This run uses the ASAP7 PDK with modified .lib files. The gates' delay, capacitance and power values were changed, so the results differ from those of the original ASAP7. The other PDK files (.lef, .gds, wire RC) are unchanged.

--- config.mk ---
export PLATFORM = asap7
export DESIGN_NAME = debug_command_engine
export DESIGN_NICKNAME = d
export VERILOG_FILES = /design/src/rtl/debug_command_engine.sv
export SDC_FILE = /design/constraint.sdc
export NUM_CORES = 1
export LEC_CHECK = 0
export BUFFER_PORTS_ARGS = -buffer_cell BUFx4_ASAP7_75t_R
export CORE_ASPECT_RATIO = 0.7
export CORE_MARGIN = 1
export CORE_UTILIZATION = 30
export CORNER = TC
export DETAILED_ROUTE_END_ITERATION = 8
export GPL_TIMING_DRIVEN = 1
export HOLD_SLACK_MARGIN = 6.0
export PLACE_DENSITY = 0.59
export RECOVER_POWER = 25
export SETUP_SLACK_MARGIN = 50.0
export SYNTH_ARGS = -nofsm -noshare
export SYNTH_HDL_FRONTEND = slang
export SYNTH_SLANG_ARGS = --single-unit
export TC_NLDM_LIB_FILES = /design/modified/asap7sc7p5t_AO_RVT_TT_nldm_211120.lib /design/modified/asap7sc7p5t_INVBUF_RVT_TT_nldm_220122.lib /design/modified/asap7sc7p5t_OA_RVT_TT_nldm_211120.lib /design/modified/asap7sc7p5t_SIMPLE_RVT_TT_nldm_211120.lib /design/modified/asap7sc7p5t_SEQ_RVT_TT_nldm_220123.lib
--- constraint.sdc ---
# times in ps, capacitances in fF
create_clock -name comm_clock -period 280 [get_ports comm_clock]
set_clock_uncertainty 20 [all_clocks]
set_input_delay 14 -clock comm_clock [delete_from_list [all_inputs] [get_ports comm_clock]]
set_output_delay 14 -clock comm_clock [all_outputs]
set_load 1 [all_outputs]
--- src/rtl/debug_command_engine.sv ---
// Serial debug command engine: decodes ping/read/write byte commands,
// runs one bus cycle with timeout, streams ACK/NAK/data bytes back.
//
// Ports:
//   comm_clock/comm_reset        clock, sync active-high reset
//   in_empty                     rx FIFO empty (status only)
//   in_valid/in_ready/in_data    command byte stream in
//   out_valid/out_ready/out_data response byte stream out
//   bus_request/bus_write/bus_addr/bus_wdata  bus master request
//   bus_ack/bus_rdata            bus completion and read data
//   busy                         engine not idle
module debug_command_engine #(
  parameter int ADDR_WIDTH = 24,
  parameter int DATA_WIDTH = 16,
  parameter int TIMEOUT    = 255
) (
  input  logic                  comm_clock,
  input  logic                  comm_reset,
  input  logic                  in_empty,
  output logic                  in_ready,
  input  logic                  in_valid,
  input  logic [7:0]            in_data,
  output logic                  out_valid,
  input  logic                  out_ready,
  output logic [7:0]            out_data,
  output logic                  bus_request,
  output logic                  bus_write,
  output logic [ADDR_WIDTH-1:0] bus_addr,
  output logic [DATA_WIDTH-1:0] bus_wdata,
  input  logic                  bus_ack,
  input  logic [DATA_WIDTH-1:0] bus_rdata,
  output logic                  busy
);

  localparam int AB = ADDR_WIDTH / 8;
  localparam int DB = DATA_WIDTH / 8;
  localparam int OW = ADDR_WIDTH + DATA_WIDTH;

  localparam logic [1:0] S_IDLE    = 2'd0;
  localparam logic [1:0] S_OPERAND = 2'd1;
  localparam logic [1:0] S_EXECUTE = 2'd2;
  localparam logic [1:0] S_RESPOND = 2'd3;

  localparam logic [7:0] CMD_PING  = 8'h50;
  localparam logic [7:0] CMD_READ  = 8'h52;
  localparam logic [7:0] CMD_WRITE = 8'h57;
  localparam logic [7:0] RSP_ACK   = 8'h06;
  localparam logic [7:0] RSP_NAK   = 8'h15;

  logic [1:0]            state_q, state_d;
  logic                  in_ready_q, in_ready_d;
  logic                  wr_q, wr_d;
  logic [3:0]            cnt_q, cnt_d;
  logic [OW-1:0]         opnd_q, opnd_d;
  logic [ADDR_WIDTH-1:0] addr_q, addr_d;
  logic [DATA_WIDTH-1:0] wdata_q, wdata_d;
  logic                  bwr_q, bwr_d;
  logic [15:0]           timer_q, timer_d;
  logic [DATA_WIDTH-1:0] resp_q, resp_d;
  logic [2:0]            rcnt_q, rcnt_d;
  logic                  in_fire;
  logic                  unused_in_empty;

  assign unused_in_empty = in_empty;
  assign in_fire = in_valid && in_ready_q;

  // Response bytes leave from the top of resp_q, so a
  // single-byte reply is parked in the top byte.
  function automatic logic [DATA_WIDTH-1:0] top_byte(
    input logic [7:0] b
  );
    return DATA_WIDTH'(b) << (DATA_WIDTH - 8);
  endfunction

  always_comb begin
    state_d = state_q;
    wr_d    = wr_q;
    cnt_d   = cnt_q;
    opnd_d  = opnd_q;
    addr_d  = addr_q;
    wdata_d = wdata_q;
    bwr_d   = bwr_q;
    timer_d = timer_q;
    resp_d  = resp_q;
    rcnt_d  = rcnt_q;
    unique case (state_q)
      S_IDLE: begin
        if (in_fire) begin
          opnd_d = '0;
          case (in_data)
            CMD_PING: begin
              resp_d  = top_byte(RSP_ACK);
              rcnt_d  = 3'd1;
              state_d = S_RESPOND;
            end
            CMD_READ: begin
              wr_d    = 1'b0;
              cnt_d   = 4'(AB);
              state_d = S_OPERAND;
            end
            CMD_WRITE: begin
              wr_d    = 1'b1;
              cnt_d   = 4'(AB + DB);
              state_d = S_OPERAND;
            end
            default: begin
              resp_d  = top_byte(RSP_NAK);
              rcnt_d  = 3'd1;
              state_d = S_RESPOND;
            end
          endcase
        end
      end
      S_OPERAND: begin
        if (in_fire) begin
          opnd_d = {opnd_q[OW-9:0], in_data};
          cnt_d  = cnt_q - 4'd1;
          if (cnt_q == 4'd1) begin
            // Read: address in low bytes.
            // Write: address above the data.
            addr_d  = wr_q ? opnd_d[OW-1 -: ADDR_WIDTH]
                           : opnd_d[ADDR_WIDTH-1:0];
            wdata_d = opnd_d[DATA_WIDTH-1:0];
            bwr_d   = wr_q;
            timer_d = '0;
            state_d = S_EXECUTE;
          end
        end
      end
      S_EXECUTE: begin
        // Ack is checked first so it wins on the last cycle.
        if (bus_ack) begin
          if (wr_q) begin
            resp_d = top_byte(RSP_ACK);
            rcnt_d = 3'd1;
          end else begin
            resp_d = bus_rdata;
            rcnt_d = 3'(DB);
          end
          state_d = S_RESPOND;
        end else if (timer_q == 16'(TIMEOUT - 1)) begin
          resp_d  = top_byte(RSP_NAK);
          rcnt_d  = 3'd1;
          state_d = S_RESPOND;
        end else begin
          timer_d = timer_q + 16'd1;
        end
      end
      S_RESPOND: begin
        if (out_ready) begin
          resp_d = resp_q << 8;
          rcnt_d = rcnt_q - 3'd1;
          if (rcnt_q == 3'd1) state_d = S_IDLE;
        end
      end
    endcase
    in_ready_d = (state_d == S_IDLE) ||
                 (state_d == S_OPERAND);
  end

  always_ff @(posedge comm_clock) begin
    if (comm_reset) begin
      state_q    <= S_IDLE;
      in_ready_q <= 1'b0;
      wr_q       <= 1'b0;
      cnt_q      <= '0;
      opnd_q     <= '0;
      addr_q     <= '0;
      wdata_q    <= '0;
      bwr_q      <= 1'b0;
      timer_q    <= '0;
      resp_q     <= '0;
      rcnt_q     <= '0;
    end else begin
      state_q    <= state_d;
      in_ready_q <= in_ready_d;
      wr_q       <= wr_d;
      cnt_q      <= cnt_d;
      opnd_q     <= opnd_d;
      addr_q     <= addr_d;
      wdata_q    <= wdata_d;
      bwr_q      <= bwr_d;
      timer_q    <= timer_d;
      resp_q     <= resp_d;
      rcnt_q     <= rcnt_d;
    end
  end

  assign in_ready    = in_ready_q;
  assign out_valid   = (state_q == S_RESPOND);
  assign out_data    = resp_q[DATA_WIDTH-1 -: 8];
  assign bus_request = (state_q == S_EXECUTE);
  assign bus_write   = bwr_q;
  assign bus_addr    = addr_q;
  assign bus_wdata   = wdata_q;
  assign busy        = (state_q != S_IDLE);

endmodule

--- asap7_excerpts/config.mk ---
# Some lines of asap7/config.mk
# The design's config.mk overrides what is set with ?=.
export DONT_USE_CELLS          = *x1p*_ASAP7* *xp*_ASAP7*
export DONT_USE_CELLS          += SDF* ICG*
export PLACE_DENSITY ?= 0.60
export MIN_ROUTING_LAYER       ?= M2
export MIN_CLK_ROUTING_LAYER   ?= M4
export MAX_ROUTING_LAYER       ?= M7
--- asap7_excerpts/tech.lef ---
# Some lines of asap7/lef/asap7_tech_1x_201209.lef
LAYER M1
  TYPE ROUTING ;
  DIRECTION VERTICAL ;
  PITCH 0.036 ;
  WIDTH 0.018 ;
END M1
LAYER M2
  TYPE ROUTING ;
  DIRECTION HORIZONTAL ;
  WIDTH 0.018 ;
  PITCH 0.045 0.036 ;
END M2
LAYER M3
  TYPE ROUTING ;
  DIRECTION VERTICAL ;
  PITCH 0.036 ;
  WIDTH 0.018 ;
END M3
LAYER M4
  TYPE ROUTING ;
  DIRECTION HORIZONTAL ;
  PITCH 0.048 ;
  WIDTH 0.024 ;
END M4
LAYER M5
  TYPE ROUTING ;
  DIRECTION VERTICAL ;
  PITCH 0.048 ;
  WIDTH 0.024 ;
END M5
LAYER M6
  TYPE ROUTING ;
  DIRECTION HORIZONTAL ;
  PITCH 0.064 ;
  WIDTH 0.032 ;
END M6
LAYER M7
  TYPE ROUTING ;
  DIRECTION VERTICAL ;
  PITCH 0.064 ;
  WIDTH 0.032 ;
  TYPE ROUTING ;
  DIRECTION VERTICAL ;
END M7
# Some lines of asap7/lef/asap7sc7p5t_28_R_1x_220121a.lef
SITE asap7sc7p5t
  CLASS CORE ;
  SIZE 0.054 BY 0.270 ;
END asap7sc7p5t
--- asap7_excerpts/setRC.tcl ---
# Some lines of asap7/setRC.tcl
# Resistance in kohm and capacitance in fF, per um of wire. Final timing uses extracted values instead.
set_layer_rc -layer M2 -resistance 4.62311E-02 -capacitance 1.84542E-01
set_layer_rc -layer M3 -resistance 3.63251E-02 -capacitance 1.53955E-01
set_layer_rc -layer M4 -resistance 2.03083E-02 -capacitance 1.89434E-01
set_layer_rc -layer M5 -resistance 1.93005E-02 -capacitance 1.71593E-01
set_layer_rc -layer M6 -resistance 1.18619E-02 -capacitance 1.76146E-01
set_layer_rc -layer M7 -resistance 1.25311E-02 -capacitance 1.47030E-01
set_wire_rc -signal -resistance 3.23151E-02 -capacitance 1.73323E-01
set_wire_rc -clock -resistance 5.13971E-02 -capacitance 1.44549E-01
--- asap7_excerpts/modified/cells.lib ---
/* modified .lib (not the original values) */
/* An excerpt, not the whole library; the values are the modified ones that the flow read. It holds,
   for a selection of cell families, the type with the most instances after synthesis of the first
   run. It also covers part of the worst setup path after layout of the first run. Delay tables are
   given for some arcs of that path, cut to the rows and columns near its slews and loads. Of an
   arc's conditions, only those that set its delay on the path are kept. The other tables are
   samples, cut to their first index points. Units and nominal conditions, the same in each file,
   are given once. Everything else is left out. */
/* /design/modified/asap7sc7p5t_AO_RVT_TT_nldm_211120.lib (modified) */
library (asap7sc7p5t_AO_RVT_TT_nldm_211120) {
  delay_model : table_lookup;
  capacitive_load_unit (1,ff);
  leakage_power_unit : "1pW";
  time_unit : "1ps";
  voltage_unit : "1V";
  nom_voltage : 0.7;
  lu_table_template (delay_template_7x7_x1) {
    variable_1 : input_net_transition;
    variable_2 : total_output_net_capacitance;
  }
  cell (AO221x2_ASAP7_75t_R) {
    area : 0.16038;
    pin (Y) {
      direction : output;
      function : "(A1 * A2) + (B1 * B2) + (C)";
      timing () {
        related_pin : "A1";
        timing_sense : positive_unate;
        timing_type : combinational;
        when : "(A2 * B1 * !B2 * !C)";
        cell_fall (delay_template_7x7_x1) {
          index_1 ("10, 20, 40");
          index_2 ("1.44, 2.88");
          values ( \
            "28.5673, 31.805", \
            "30.2007, 33.4325", \
            "33.1683, 36.4362" \
          );
        }
      }
    }
    pin (A1) {
      direction : input;
      capacitance : 0.419501;
      rise_capacitance : 0.413313;
      fall_capacitance : 0.419501;
    }
    pin (A2) {
      direction : input;
      capacitance : 0.389049;
      rise_capacitance : 0.387279;
      fall_capacitance : 0.389049;
    }
    pin (B1) {
      direction : input;
      capacitance : 0.460628;
      rise_capacitance : 0.460459;
      fall_capacitance : 0.460628;
    }
    pin (B2) {
      direction : input;
      capacitance : 0.431397;
      rise_capacitance : 0.431397;
      fall_capacitance : 0.426492;
    }
    pin (C) {
      direction : input;
      capacitance : 0.428342;
      rise_capacitance : 0.422489;
      fall_capacitance : 0.428342;
    }
  }
  cell (AOI211x1_ASAP7_75t_R) {
    area : 0.17496;
    leakage_power () {
      value : 70.0977;
    }
    pin (Y) {
      direction : output;
      function : "(!A1 * !B * !C) + (!A2 * !B * !C)";
    }
    pin (A1) {
      direction : input;
      capacitance : 0.731003;
      rise_capacitance : 0.723891;
      fall_capacitance : 0.731003;
    }
    pin (A2) {
      direction : input;
      capacitance : 0.805502;
      rise_capacitance : 0.791454;
      fall_capacitance : 0.805502;
    }
    pin (B) {
      direction : input;
      capacitance : 0.783798;
      rise_capacitance : 0.771597;
      fall_capacitance : 0.783798;
    }
    pin (C) {
      direction : input;
      capacitance : 0.858129;
      rise_capacitance : 0.858129;
      fall_capacitance : 0.857524;
    }
  }
}
/* /design/modified/asap7sc7p5t_INVBUF_RVT_TT_nldm_220122.lib (modified) */
library (asap7sc7p5t_INVBUF_RVT_TT_nldm_211120) {
  lu_table_template (delay_template_7x7_x1) {
    variable_1 : input_net_transition;
    variable_2 : total_output_net_capacitance;
  }
  power_lut_template (power_template_7x7_x1) {
    variable_1 : input_transition_time;
    variable_2 : total_output_net_capacitance;
  }
  cell (BUFx2_ASAP7_75t_R) {
    area : 0.0729;
    leakage_power () {
      value : 100.955;
    }
    pin (Y) {
      direction : output;
      function : "A";
      internal_power () {
        related_pin : "A";
        rise_power (power_template_7x7_x1) {
          index_1 ("5, 10, 20");
          index_2 ("1.44, 2.88");
          values ( \
            "0.154676, 0.162073", \
            "0.151432, 0.158214", \
            "0.144679, 0.149009" \
          );
        }
      }
    }
    pin (A) {
      direction : input;
      capacitance : 0.373995;
      rise_capacitance : 0.373995;
      fall_capacitance : 0.373961;
    }
  }
  cell (BUFx6f_ASAP7_75t_R) {
    area : 0.1458;
    pin (Y) {
      direction : output;
      function : "A";
      timing () {
        related_pin : "A";
        timing_sense : positive_unate;
        timing_type : combinational;
        cell_fall (delay_template_7x7_x1) {
          index_1 ("5, 10, 20");
          index_2 ("2.88, 5.76, 11.52");
          values ( \
            "14.4288, 16.4749, 19.8963", \
            "16.0941, 18.1419, 21.5703", \
            "19.347, 21.3658, 24.7945" \
          );
        }
      }
    }
    pin (A) {
      direction : input;
      capacitance : 0.842009;
      rise_capacitance : 0.841183;
      fall_capacitance : 0.842009;
    }
  }
  cell (INVx1_ASAP7_75t_R) {
    area : 0.04374;
    leakage_power () {
      value : 64.9717;
    }
    pin (Y) {
      direction : output;
      function : "!A";
    }
    pin (A) {
      direction : input;
      capacitance : 0.52074;
      rise_capacitance : 0.52074;
      fall_capacitance : 0.520503;
    }
  }
  cell (INVx6_ASAP7_75t_R) {
    area : 0.11664;
    pin (Y) {
      direction : output;
      function : "!A";
      timing () {
        related_pin : "A";
        timing_sense : negative_unate;
        timing_type : combinational;
        cell_fall (delay_template_7x7_x1) {
          index_1 ("5, 10, 20");
          index_2 ("5.76, 11.52");
          values ( \
            "4.74585, 7.0452", \
            "6.00783, 8.23472", \
            "7.81369, 10.726" \
          );
        }
      }
    }
    pin (A) {
      direction : input;
      capacitance : 2.92525;
      rise_capacitance : 2.92525;
      fall_capacitance : 2.92439;
    }
  }
}
/* /design/modified/asap7sc7p5t_OA_RVT_TT_nldm_211120.lib (modified) */
library (asap7sc7p5t_OA_RVT_TT_nldm_211120) {
  lu_table_template (delay_template_7x7_x1) {
    variable_1 : input_net_transition;
    variable_2 : total_output_net_capacitance;
  }
  power_lut_template (power_template_7x7_x1) {
    variable_1 : input_transition_time;
    variable_2 : total_output_net_capacitance;
  }
  cell (OA211x2_ASAP7_75t_R) {
    area : 0.11664;
    leakage_power () {
      value : 217.071;
    }
    pin (Y) {
      direction : output;
      function : "(A1 * B * C) + (A2 * B * C)";
      timing () {
        related_pin : "A1";
        timing_sense : positive_unate;
        timing_type : combinational;
        cell_rise (delay_template_7x7_x1) {
          index_1 ("5, 10");
          index_2 ("1.44, 2.88, 5.76");
          values ( \
            "17.453, 20.2305, 24.8679", \
            "18.3877, 21.1688, 25.8007" \
          );
        }
      }
      internal_power () {
        related_pin : "C";
        when : "(!A1 * A2 * B)";
        rise_power (power_template_7x7_x1) {
          index_1 ("5, 10, 20");
          index_2 ("1.44, 2.88");
          values ( \
            "0.162381, 0.167715", \
            "0.160681, 0.166135", \
            "0.159469, 0.164505" \
          );
        }
      }
    }
    pin (A1) {
      direction : input;
      capacitance : 0.331903;
      rise_capacitance : 0.328524;
      fall_capacitance : 0.331903;
    }
    pin (A2) {
      direction : input;
      capacitance : 0.351497;
      rise_capacitance : 0.351323;
      fall_capacitance : 0.351497;
    }
    pin (B) {
      direction : input;
      capacitance : 0.267792;
      rise_capacitance : 0.267792;
      fall_capacitance : 0.263533;
    }
    pin (C) {
      direction : input;
      capacitance : 0.275029;
      rise_capacitance : 0.275029;
      fall_capacitance : 0.269182;
    }
  }
}
/* /design/modified/asap7sc7p5t_SIMPLE_RVT_TT_nldm_211120.lib (modified) */
library (asap7sc7p5t_SIMPLE_RVT_TT_nldm_211120) {
  lu_table_template (delay_template_7x7_x1) {
    variable_1 : input_net_transition;
    variable_2 : total_output_net_capacitance;
  }
  cell (AND2x2_ASAP7_75t_R) {
    area : 0.08748;
    pin (Y) {
      direction : output;
      function : "(A * B)";
      timing () {
        related_pin : "B";
        timing_sense : positive_unate;
        timing_type : combinational;
        cell_rise (delay_template_7x7_x1) {
          index_1 ("5, 10");
          index_2 ("1.44, 2.88, 5.76");
          values ( \
            "11.6324, 13.7998, 17.5756", \
            "12.6252, 14.7884, 18.5507" \
          );
        }
      }
    }
    pin (A) {
      direction : input;
      capacitance : 0.367328;
      rise_capacitance : 0.367328;
      fall_capacitance : 0.357278;
    }
    pin (B) {
      direction : input;
      capacitance : 0.400005;
      rise_capacitance : 0.399779;
      fall_capacitance : 0.400005;
    }
  }
  cell (AND3x1_ASAP7_75t_R) {
    area : 0.08748;
    leakage_power () {
      value : 81.6156;
    }
    pin (Y) {
      direction : output;
      function : "(A * B * C)";
    }
    pin (A) {
      direction : input;
      capacitance : 0.448214;
      rise_capacitance : 0.447718;
      fall_capacitance : 0.448214;
    }
    pin (B) {
      direction : input;
      capacitance : 0.420291;
      rise_capacitance : 0.420291;
      fall_capacitance : 0.411237;
    }
    pin (C) {
      direction : input;
      capacitance : 0.41974;
      rise_capacitance : 0.41974;
      fall_capacitance : 0.409851;
    }
  }
  cell (NAND2x1_ASAP7_75t_R) {
    area : 0.08748;
    leakage_power () {
      value : 88.4984;
    }
    pin (Y) {
      direction : output;
      function : "(!A) + (!B)";
      timing () {
        related_pin : "A";
        timing_sense : negative_unate;
        timing_type : combinational;
        cell_rise (delay_template_7x7_x1) {
          index_1 ("5, 10, 20");
          index_2 ("0.72, 1.44, 2.88");
          values ( \
            "6.33003, 8.13819, 11.6649", \
            "7.37642, 9.24394, 12.7589", \
            "9.60793, 11.4402, 14.9987" \
          );
        }
      }
    }
    pin (A) {
      direction : input;
      capacitance : 0.980281;
      rise_capacitance : 0.980281;
      fall_capacitance : 0.944431;
    }
    pin (B) {
      direction : input;
      capacitance : 0.980428;
      rise_capacitance : 0.978955;
      fall_capacitance : 0.980428;
    }
  }
  cell (NOR2x1_ASAP7_75t_R) {
    area : 0.08748;
    leakage_power () {
      value : 97.6547;
    }
    pin (Y) {
      direction : output;
      function : "(!A * !B)";
      timing () {
        related_pin : "A";
        timing_sense : negative_unate;
        timing_type : combinational;
        cell_rise (delay_template_7x7_x1) {
          index_1 ("5, 10");
          index_2 ("0.72, 1.44, 2.88");
          values ( \
            "6.83716, 8.90402, 12.9758", \
            "7.94484, 10.028, 14.1209" \
          );
        }
      }
    }
    pin (A) {
      direction : input;
      capacitance : 0.911238;
      rise_capacitance : 0.877006;
      fall_capacitance : 0.911238;
    }
    pin (B) {
      direction : input;
      capacitance : 0.925634;
      rise_capacitance : 0.925634;
      fall_capacitance : 0.923386;
    }
  }
  cell (OR3x1_ASAP7_75t_R) {
    area : 0.08748;
    leakage_power () {
      value : 98.7865;
    }
    pin (Y) {
      direction : output;
      function : "(A) + (B) + (C)";
      timing () {
        related_pin : "B";
        timing_sense : positive_unate;
        timing_type : combinational;
        cell_fall (delay_template_7x7_x1) {
          index_1 ("5, 10, 20");
          index_2 ("0.72, 1.44, 2.88");
          values ( \
            "23.8643, 26.9954, 32.1439", \
            "24.8564, 27.9759, 33.1418", \
            "26.9405, 30.0613, 35.2242" \
          );
        }
      }
    }
    pin (A) {
      direction : input;
      capacitance : 0.520528;
      rise_capacitance : 0.520528;
      fall_capacitance : 0.518683;
    }
    pin (B) {
      direction : input;
      capacitance : 0.486695;
      rise_capacitance : 0.476734;
      fall_capacitance : 0.486695;
    }
    pin (C) {
      direction : input;
      capacitance : 0.486946;
      rise_capacitance : 0.476056;
      fall_capacitance : 0.486946;
    }
  }
  cell (XNOR2x2_ASAP7_75t_R) {
    area : 0.16038;
    leakage_power () {
      value : 272.018;
    }
    pin (Y) {
      direction : output;
      function : "(A * B) + (!A * !B)";
    }
    pin (A) {
      direction : input;
      capacitance : 0.748944;
      rise_capacitance : 0.745663;
      fall_capacitance : 0.748944;
    }
    pin (B) {
      direction : input;
      capacitance : 0.724068;
      rise_capacitance : 0.724068;
      fall_capacitance : 0.643543;
    }
  }
  cell (XOR2x2_ASAP7_75t_R) {
    area : 0.16038;
    pin (Y) {
      direction : output;
      function : "(A * !B) + (!A * B)";
      timing () {
        related_pin : "A";
        timing_sense : negative_unate;
        timing_type : combinational;
        when : "B";
        cell_rise (delay_template_7x7_x1) {
          index_1 ("5, 10, 20");
          index_2 ("1.44, 2.88");
          values ( \
            "24.1248, 26.9836", \
            "25.3486, 28.2022", \
            "27.7906, 30.6138" \
          );
        }
      }
    }
    pin (A) {
      direction : input;
      capacitance : 0.709044;
      rise_capacitance : 0.646143;
      fall_capacitance : 0.709044;
    }
    pin (B) {
      direction : input;
      capacitance : 0.748464;
      rise_capacitance : 0.748464;
      fall_capacitance : 0.742539;
    }
  }
}
/* /design/modified/asap7sc7p5t_SEQ_RVT_TT_nldm_220123.lib (modified) */
library (asap7sc7p5t_SEQ_RVT_TT_nldm_220123) {
  lu_table_template (delay_template_7x7) {
    variable_1 : input_net_transition;
    variable_2 : total_output_net_capacitance;
  }
  power_lut_template (passive_power_template_7x1) {
    variable_1 : input_transition_time;
  }
  cell (DFFHQNx1_ASAP7_75t_R) {
    area : 0.2916;
    leakage_power () {
      value : 296.361;
    }
    pin (QN) {
      direction : output;
      function : "IQN";
      timing () {
        related_pin : "CLK";
        timing_sense : non_unate;
        timing_type : rising_edge;
        cell_rise (delay_template_7x7) {
          index_1 ("5, 10, 20");
          index_2 ("1.44, 2.88, 5.76");
          values ( \
            "52.2761, 60.2918, 73.7325", \
            "54.0246, 62.0421, 75.4809", \
            "57.3169, 65.3335, 78.7734" \
          );
        }
      }
    }
    pin (CLK) {
      direction : input;
      capacitance : 0.474736;
      rise_capacitance : 0.474467;
      fall_capacitance : 0.474736;
      internal_power () {
        when : "(!D * !QN)";
        fall_power (passive_power_template_7x1) {
          index_1 ("5, 10, 20");
          values ( \
            "0.671389, 0.667374, 0.660472" \
          );
        }
      }
    }
    pin (D) {
      direction : input;
      capacitance : 0.558822;
      rise_capacitance : 0.558822;
      fall_capacitance : 0.555706;
    }
    ff (IQN,IQNN) {
      clocked_on : "CLK";
      next_state : "!D";
    }
  }
}
Results with the modified .lib:
### The excerpt's cells in the synthesized netlist of the first run

Cells by type
* DFFHQNx1: number 116, total area 33.826 um^2
* INVx1: number 88, total area 3.849 um^2
* BUFx2: number 86, total area 6.269 um^2
* OA211x2: number 58, total area 6.765 um^2
* NOR2x1: number 51, total area 4.461 um^2
* OR3x1: number 51, total area 4.461 um^2
* AOI211x1: number 26, total area 4.549 um^2
* NAND2x1: number 21, total area 1.837 um^2
* AND3x1: number 18, total area 1.575 um^2
* AND2x2: number 15, total area 1.312 um^2
* XNOR2x2: number 5, total area 0.802 um^2
* XOR2x2: number 2, total area 0.321 um^2
* AO221x2: number 1, total area 0.160 um^2
* BUFx6f: number 1, total area 0.146 um^2
* INVx6: number 1, total area 0.117 um^2
* other types (20): number 139, total area 14.595 um^2
* total: number 679, total area 85.045 um^2

### Cell delays on the worst setup path of the routed design of the first run

With extracted wires. A load is pins plus wire; the timer also models wire resistance, so a delay can differ from the table's value at that load.

* path type: reg-to-reg
* launch clock arrival: 65.9 ps

Arc by arc
* DFFHQNx1: timing arc CLK -> QN, transitions rise -> rise, input wire delay 0.0 ps, input transition 13.1 ps, output load 1.82 fF, cell delay 57.1 ps
* BUFx6f: timing arc A -> Y, transitions rise -> rise, input wire delay 0.1 ps, input transition 28.5 ps, output load 3.12 fF, cell delay 20.0 ps
* INVx6: timing arc A -> Y, transitions rise -> fall, input wire delay 0.3 ps, input transition 8.8 ps, output load 2.70 fF, cell delay 4.4 ps
* OR4x1: timing arc B -> Y, transitions fall -> fall, input wire delay 0.2 ps, input transition 4.0 ps, output load 1.45 fF, cell delay 33.2 ps
* AO221x2: timing arc A1 -> Y, transitions fall -> fall, input wire delay 0.1 ps, input transition 16.9 ps, output load 1.75 fF, cell delay 30.3 ps
* BUFx6f: timing arc A -> Y, transitions fall -> fall, input wire delay 0.2 ps, input transition 12.2 ps, output load 3.57 fF, cell delay 17.1 ps
* OR3x1: timing arc B -> Y, transitions fall -> fall, input wire delay 0.6 ps, input transition 8.4 ps, output load 2.17 fF, cell delay 30.2 ps
* XOR2x2: timing arc A -> Y, transitions fall -> rise, input wire delay 0.1 ps, input transition 19.3 ps, output load 0.42 fF, cell delay 25.6 ps
* AND2x2: timing arc B -> Y, transitions rise -> rise, input wire delay 0.0 ps, input transition 6.2 ps, output load 0.61 fF, cell delay 10.6 ps

* data arrival time: 296.3 ps
* required time: 313.1 ps
* setup slack: 16.8 ps

Results with the modified .lib:
==> flow_summary.ini, run 1 <==
[timing]
tns_ps = 0
min_period_ps = 263
setup_ws_ps = 16.8
setup_violations = 0
worst_pin_slew_ps = 209
slew_headroom = 0.346
drv_slew = 0
hold_viol_final = 0
finalCritPeriodShare = 0.940
fmaxAchievable_mhz = 3800
rsz0062_at_grt = yes

[cells_and_area]
nNetsFinal = 882
final_common_cell = DFFHQNx1
syn_to_final_growth_pct = 35.0
mostFrequentLayoutCells = 116 x DFFHQNx1, 103 x BUFx2, 87 x INVx1, 79 x BUFx4, 58 x OA211x2
drive_above_1_share = 0.513
stdcell_count = 967
diodes = 0
fillCellCount = 1282

[synth]
syn_nets = 709
syn_inst = 679
synth_comb_area_leader = compound AO/OA/AOI/OAI gates
ys_warn_count = 1
synth_area_um2 = 85.0
ys_types = 35
synth_top_cell_by_area = DFFHQNx1
synth-seq-area-share = 0.398
synth_compound_area_frac = 0.245
synth-simple-area-share = 0.215
avgSynthCellArea_um2 = 0.125
ys_ff_latch = 116
synth_xor_area_frac = 0.0132
ys_top_cells_by_area = DFFHQNx1 40%, OA211x2 8.0%, BUFx2 7.4%
synth_adder_area_share = 0
synth_top_area_frac = 0.398

[grt]
grtUsageTotal = 0.0692
grt_pass1_wl_mm = 3.11
m3_usage = 0.111
grt_max_degree = 45
busiest_layer = M2
first_global_vias = 5752
gr-usage-m2 = 0.190
m4_usage = 0.0232
overflow = 0

[power]
swShare = 0.262
seq_power_share = 0.458
pwr-share-comb = 0.149
pwr-share-clk = 0.393
p_per_area_nw_per_um2 = 11500
leakage_nw = 130
p_switching_w = 0.000347
max-vdd-ir-drop_mv = 3.64
p_int_w = 0.000975

[routing]
vias = 6638
wl_mm = 2.08
drc_errors = 0
drtIter0Drc = 201
via_per_inst = 6.86
wl_per_cell_um = 2.15
drt_pass1_iterations = 4
drtAntennaViolNets = 0

[outcome]
status = finished clean

[clock_network]
clock_latency_ps = 67
htree_levels = 4
clockBufferDepth = 2
path_clk_slew_ps = 13
cts_sinks = 116
root_buffer = BUFx4
tritoncts = built
cts_buffers = 17

[setup_path]
setup.worst_path.start_class = flip-flop
critPathKind = flip-flop to flip-flop
worstPathArrival_ps = 296
cp.required_ps = 313
end_kind = flip-flop
crit_fanout = 5

[floorplan]
core_area_um2 = 277
num_rows = 51
die_y_um = 16.1
dieArea_um2 = 356
ios = 83
start_util = 0.307
dieWidth_um = 22.1

[placement]
globalplace.congestion = 0.556
dp_slack_ps = 16.8
dp.cells = 791
hpwl_mm = 1.31
io_buffers = 81

[job]
timing.max_cap.violations = 0

[min_path]
hp-class = primary input to flip-flop
[state kept, by name, indices dropped and copies added (netlist names), 2 cells and up]
register and count:
opnd_q 32, bus_addr 24, bus_wdata 16, resp_q 16
timer_q 16, cnt_q 4, rcnt_q 3, state_q 2
[metrics by stage]
step	util	hold slack (ps)	cell area (µm²)	power (W)
after floorplan	-	-4.86	86.3	0.000733
after global placement	0.334	17.6	92.3	0.000756
after detailed placement	0.334	17.8	92.3	0.000756
after CTS	0.403	7.03	111	0.00131
after global routing	0.415	7.81	115	0.00135
final	0.415	11.6	115	0.00132
[cell families (layout without fill, tap and decap cells)]
logic type	Yosys count	in the layout
flops	116	116
buf+inv	181	366
xor+xnor	7	7
compound gates	170	171
simple gates	205	205
[repair_timing]
item / CTS / global route
cloned: 4 / 8
endpoints found under the setup margin: 76 / 113
setup buffers: 19 / 10
endpoints found under the hold margin: 90 / 0
pin swaps: 22 / 63
hold buffers: 103 / 0
gates resized for setup: 26 / 26
[Yosys cell counts]
master and count:
DFFHQNx1 116, AOI221x1 1, BUFx12f 1, AO221x1 4, NOR2x1 51, OR3x1 51, AOI211x1 26, OA21x2 45
AO221x2 1, AND5x1 2, BUFx2 86, XOR2x2 2, OR2x2 31, AO21x2 1, BUFx6f 1, INVx2 1
AO21x1 12, NAND3x1 1, INVx1 88, OA22x2 1, OA211x2 58, XNOR2x2 5, OAI21x1 5, AOI21x1 2
BUFx3 3, OAI22x1 1, NAND2x1 21, AOI22x1 7, OR4x1 7, AND4x1 7, AND3x1 18, AO32x1 6
OR5x1 1, AND2x2 15, INVx6 1
[routing by layer]
layer	up-vias	wire length, µm
M5	0	50
M1	2610	-
M2	3616	992
M4	54	184
M7	-	0
M6	0	0
M3	358	853
[final timing paths]
check	start	to	slack [ps]	depth (start not counted)
worst max-delay path	state_q[1]	timer_q[4]	17	8
worst min-delay path	out_ready	in_ready	12	7
worst max register to register	state_q[1]	timer_q[4]	17	8
worst min register to register	bus_addr[5]	bus_addr[5]	33	1
[power by group through the flow]
stage                     Combinational (W)  Sequential (W)  Clock, W
final                              0.000196        0.000606  0.000520
after global routing               0.000205        0.000606  0.000543
after CTS                          0.000182        0.000606  0.000525
after detailed placement           0.000132        0.000624         0
after global placement             0.000132        0.000624         0
after floorplan                    0.000111        0.000622         0
[worst max-delay path, stage by stage, from the launching register on]
cell and delay (ps):
DFFHQNx1 57, BUFx6f 20, INVx6 4, OR4x1 33, AO221x2 30, BUFx6f 17
OR3x1 30, XOR2x2 26, AND2x2 11
[final cells by class]
| class | instances | area, µm² | area share |
|---|---|---|---|
| well taps | 102 | 2.97 | 0.0259 |
| multi-input cells | 383 | 40.8 | 0.356 |
| clock inverters | 15 | 3.81 | 0.0331 |
| repair buffers | 244 | 26.0 | 0.226 |
| inverters | 90 | 4.04 | 0.0352 |
| flip-flops and latches | 116 | 33.8 | 0.295 |
| clock buffers | 17 | 3.37 | 0.0293 |
No activity file was read; power rests on OpenSTA's default activity.
==> run 2, diff against run 1 <==
- BUFFER_PORTS_ARGS: -buffer_cell BUFx4_ASAP7_75t_R -> unset
- CTS_BUF_LIST: unset -> BUFx2_ASAP7_75t_R
- DONT_BUFFER_PORTS: unset -> 1
- PLACE_DENSITY: 0.59 -> 0.57
Results with the modified .lib:
==> flow_summary.ini, run 2 (synthesis results as in run 1) <==
[clock_network]
clockBufferDepth = 2
htree_levels = 4
tritoncts = built
root_buffer = BUFx2
path_clk_slew_ps = 31
cts_sinks = 116
clock_latency_ps = 68
cts_buffers = 17

[placement]
io_buffers = 0
dp_slack_ps = 13.4
globalplace.congestion = 0.540
hpwl_mm = 1.30

[setup_path]
r2r_cells = 7
crit_fanout = 6
worstPathArrival_ps = 315
end_kind = flip-flop
cp.required_ps = 324
critPathKind = flip-flop to flip-flop
setup.worst_path.start_class = flip-flop

[grt]
grtUsageTotal = 0.0731
grt_pass1_wl_mm = 3.23
grt_max_degree = 69
first_global_vias = 5797
overflow = 0

[cells_and_area]
diodes = 0
drive_above_1_share = 0.507
largest_register = opnd_q
nNetsFinal = 875
post-route-util = 0.391
largest_reg_flops = 32
final_common_cell = BUFx2
syn_to_final_growth_pct = 27.3
mostFrequentLayoutCells = 184 x BUFx2, 116 x DFFHQNx1, 89 x INVx1, 58 x OA211x2, 53 x BUFx6f

[timing]
worst_pin_slew_ps = 122
tns_ps = 0
min_period_ps = 271
fmaxAchievable_mhz = 3690
rsz0062_at_grt = yes
setup_violations = 0
finalCritPeriodShare = 0.969
setup_ws_ps = 8.78
hold_viol_final = 0
slew_headroom = 0.618
drv_slew = 0

[floorplan]
dieWidth_um = 22.1
dieArea_um2 = 356
die_y_um = 16.1
num_rows = 51
start_util = 0.307
core_area_um2 = 277
ios = 83

[min_path]
holdPathStages = 8
hp-class = primary input to flip-flop

[power]
max-vdd-ir-drop_mv = 2.85
p_per_area_nw_per_um2 = 9700
leakage_nw = 122

[routing]
wl_per_cell_um = 2.31
topRoutingLayerUsed = M5
drc_errors = 0
via_per_inst = 7.02
wl_m2_um = 995
drtIter0Drc = 171
wl_mm = 2.22
drt_pass1_iterations = 4
drtAntennaViolNets = 0
m4_wirelength_um = 259
wl_m3_um = 921
vias = 6724

[job]
timing.max_cap.violations = 0

[outcome]
status = finished clean
## run 2: routing by layer
layer,up-vias,track usage
M1,2597,-
M2,3665,0.191
M3,403,0.123
M4,59,0.0319
M5,0,0.0150
M6,0,0
M7,-,0
## run 2: timing repair
item | in CTS | in global routing
setup buffers | 22 | 13
hold buffers | 156 | 14
endpoints found under the setup margin | 78 | 111
pin swaps | 27 | 49
gates cloned | 8 | 4
endpoints found under the hold margin | 116 | 11
## run 2: path summary, 6_finish.rpt
path	start	to	slack, ps
min	bus_ack	state_q[0]	12
max	state_q[1]	timer_q[15]	9
max reg2reg	state_q[1]	timer_q[15]	9
min reg2reg	bus_addr[1]	bus_addr[1]	32
## run 2: critical path, stage by stage (launching register included)
cell and delay (ps):
DFFHQNx1 55, BUFx6f 21, BUFx6f 16, OR3x1 26
AO221x2 35, OR4x1 44, OR3x1 30, AO21x2 19
## run 2: cell type report
type	count	area (µm²)
clock buffer	17	1.24
clock inverter	13	1.02
fill	1283	168
inverter	90	4.08
multi-input combinational	384	41.2
sequential	116	33.8
tap	102	2.97
timing repair buffer	236	23.9
## run 2: report_power, final
group	switching (W)	internal, W
Combinational	0.0000890	0.000101
Sequential	0.00000563	0.000591
Clock	0.000190	0.0000726
Total	0.000284	0.000765
## run 2: metrics by stage
| step | hold WS, ps | std cells | area, µm² | power [W] |
|---|---|---|---|---|
| finish | 11.8 | 958 | 108 | 0.00105 |
| global route | 6.59 | 958 | 108 | 0.00108 |
| CTS | -13.3 | 927 | 104 | 0.00103 |
| detailed placement | -4.40 | 711 | 84.2 | 0.000730 |
| global placement | -4.51 | 711 | 84.2 | 0.000730 |
| floorplan | -4.86 | 679 | 86.3 | 0.000733 |
==> run 3, diff against run 2 <==
- GPL_TIMING_DRIVEN: 1 -> 0
Results with the modified .lib:
==> flow_summary.ini, run 3 (synthesis results as in run 1) <==
[outcome]
status = finished with violations
violations = negative setup slack

[grt]
grt_pass1_wl_mm = 3.34
grt_max_degree = 17
grtUsageTotal = 0.0763
first_global_vias = 5984
overflow = 0

[floorplan]
dieWidth_um = 22.1
start_util = 0.307
ios = 83
die_y_um = 16.1
core_area_um2 = 277
dieArea_um2 = 356
num_rows = 51

[setup_path]
critical_path.top_delay_family = buffers and inverters
critPathKind = flip-flop to flip-flop
reg2reg_slack_ps = -4
path_cells = BUFx12 -> INVx8 -> OR4x1 -> BUFx6f -> AO221x2 -> BUFx6f -> OR3x1 -> OAI21x1 -> OA211x2 -> BUFx6f
worstPathArrival_ps = 321
crit_buf_inv = 5
setup.worst_path.start_class = flip-flop
crit_top_cell = BUFx6f
cp.required_ps = 317
slowest_delay_ps = 56
crit_fanout = 4
slowest_stage = DFFHQNx1
end_kind = flip-flop

[timing]
setup_ws_ps = -3.63
min_period_ps = 284
setup_violations = 2
rsz0062_at_grt = yes
hold_slack_ps = 15.9
hold_viol_final = 0
drv_slew = 0
fmaxAchievable_mhz = 3530
finalCritPeriodShare = 1.01
slew_headroom = 0.816
worst_pin_slew_ps = 58.9

[clock_network]
clockBufferDepth = 2
cts_sinks = 116
path_clk_slew_ps = 30
htree_levels = 4
tritoncts = built
clock_latency_ps = 69
root_buffer = BUFx2
cts_buffers = 17

[placement]
hpwl_mm = 1.50
io_buffers = 0
dp_slack_ps = -5.89
globalplace.congestion = 0.564

[routing]
drc_errors = 0
via_per_inst = 6.82
drtAntennaViolNets = 0
drt_pass1_iterations = 4
wl_mm = 2.29
wl_per_cell_um = 2.26
drtIter0Drc = 148
vias = 6904

[power]
p_per_area_nw_per_um2 = 9600
leakage_nw = 126
max-vdd-ir-drop_mv = 2.96

[cells_and_area]
post-route-util = 0.405
mostFrequentLayoutCells = 229 x BUFx2, 116 x DFFHQNx1, 91 x INVx1, 58 x OA211x2, 52 x BUFx6f
seqCellArea_um2 = 33.8
fillCellCount = 1316
largest_reg_flops = 32
nNetsFinal = 928
largest_register = opnd_q
drive_above_1_share = 0.532
final_common_cell = BUFx2
multi_input_area_um2 = 40.8
diodes = 0
syn_to_final_growth_pct = 31.8

[min_path]
hp-class = primary input to flip-flop

[job]
timing.max_cap.violations = 0
run 3: cell types whose count changed in the layout (fill, tap and decap cells not counted), sizes merged:
cell / change
OAI22: -1
INV: +2
OA22: -1
BUF: +55
run 3: power breakdown:
group	total, W	leakage, nW	internal (W)	switching, W
Combinational	0.000214	91.3	0.000122	0.0000917
Clock	0.000265	2.29	0.0000735	0.000192
Sequential	0.000597	32.8	0.000591	0.00000595
Total	0.00108	126	0.000787	0.000290
run 3: final timing paths:
path         cells after the start         start            to
max                             10    state_q[1]    timer_q[5]
min reg2reg                      1  bus_addr[20]  bus_addr[20]
min                              8    in_data[2]   bus_addr[2]
max reg2reg                     10    state_q[1]    timer_q[5]
run 3: worst register-to-register path, delay by kind of cell, from the launching register on:
| kind | cells | stage delay (ps) |
|---|---|---|
| compound gates | 3 | 59 |
| simple gates | 2 | 61 |
| buf+inv | 5 | 77 |
| flops | 1 | 56 |
run 3: metal layers:
metal  global-route usage  vias up  routed length, µm
M6                      0        0                  0
M7                      0        -                  0
M2                  0.207     3719               1070
M5                 0.0191        0                 48
M4                 0.0270       57                244
M3                  0.124      429                919
M1                      -     2699                  -
run 3: stage by stage:
| step | setup TNS (ps) | cells | instance area (µm²) | power, W |
|---|---|---|---|---|
| finish | -3.71 | 1013 | 112 | 0.00108 |
| global route | -21.2 | 1013 | 112 | 0.00111 |
| CTS | -1.78 | 990 | 108 | 0.00106 |
| detailed placement | -11.1 | 781 | 89.3 | 0.000753 |
| global placement | -11.4 | 781 | 89.3 | 0.000754 |
| floorplan | 0 | 679 | 86.3 | 0.000733 |
run 3: final cells by class:
type,count,share of cell area
inverters,90,0.0372
well taps,102,0.0265
multi-input cells,382,0.364
flip-flops and latches,116,0.302
plain buffers,91,0.0853
clock inverters,15,0.00962
repair buffers,200,0.165
clock buffers,17,0.0111
run 3: what timing repair did:
| action | in CTS | in global routing |
|---|---|---|
| setup endpoints to repair | 92 | 113 |
| setup buffers | 18 | 16 |
| cloned | 5 | 4 |
| pin swaps | 19 | 53 |
| hold buffers | 154 | 3 |
| endpoints found under the hold margin | 107 | 3 |
| resized for setup | 49 | 33 |
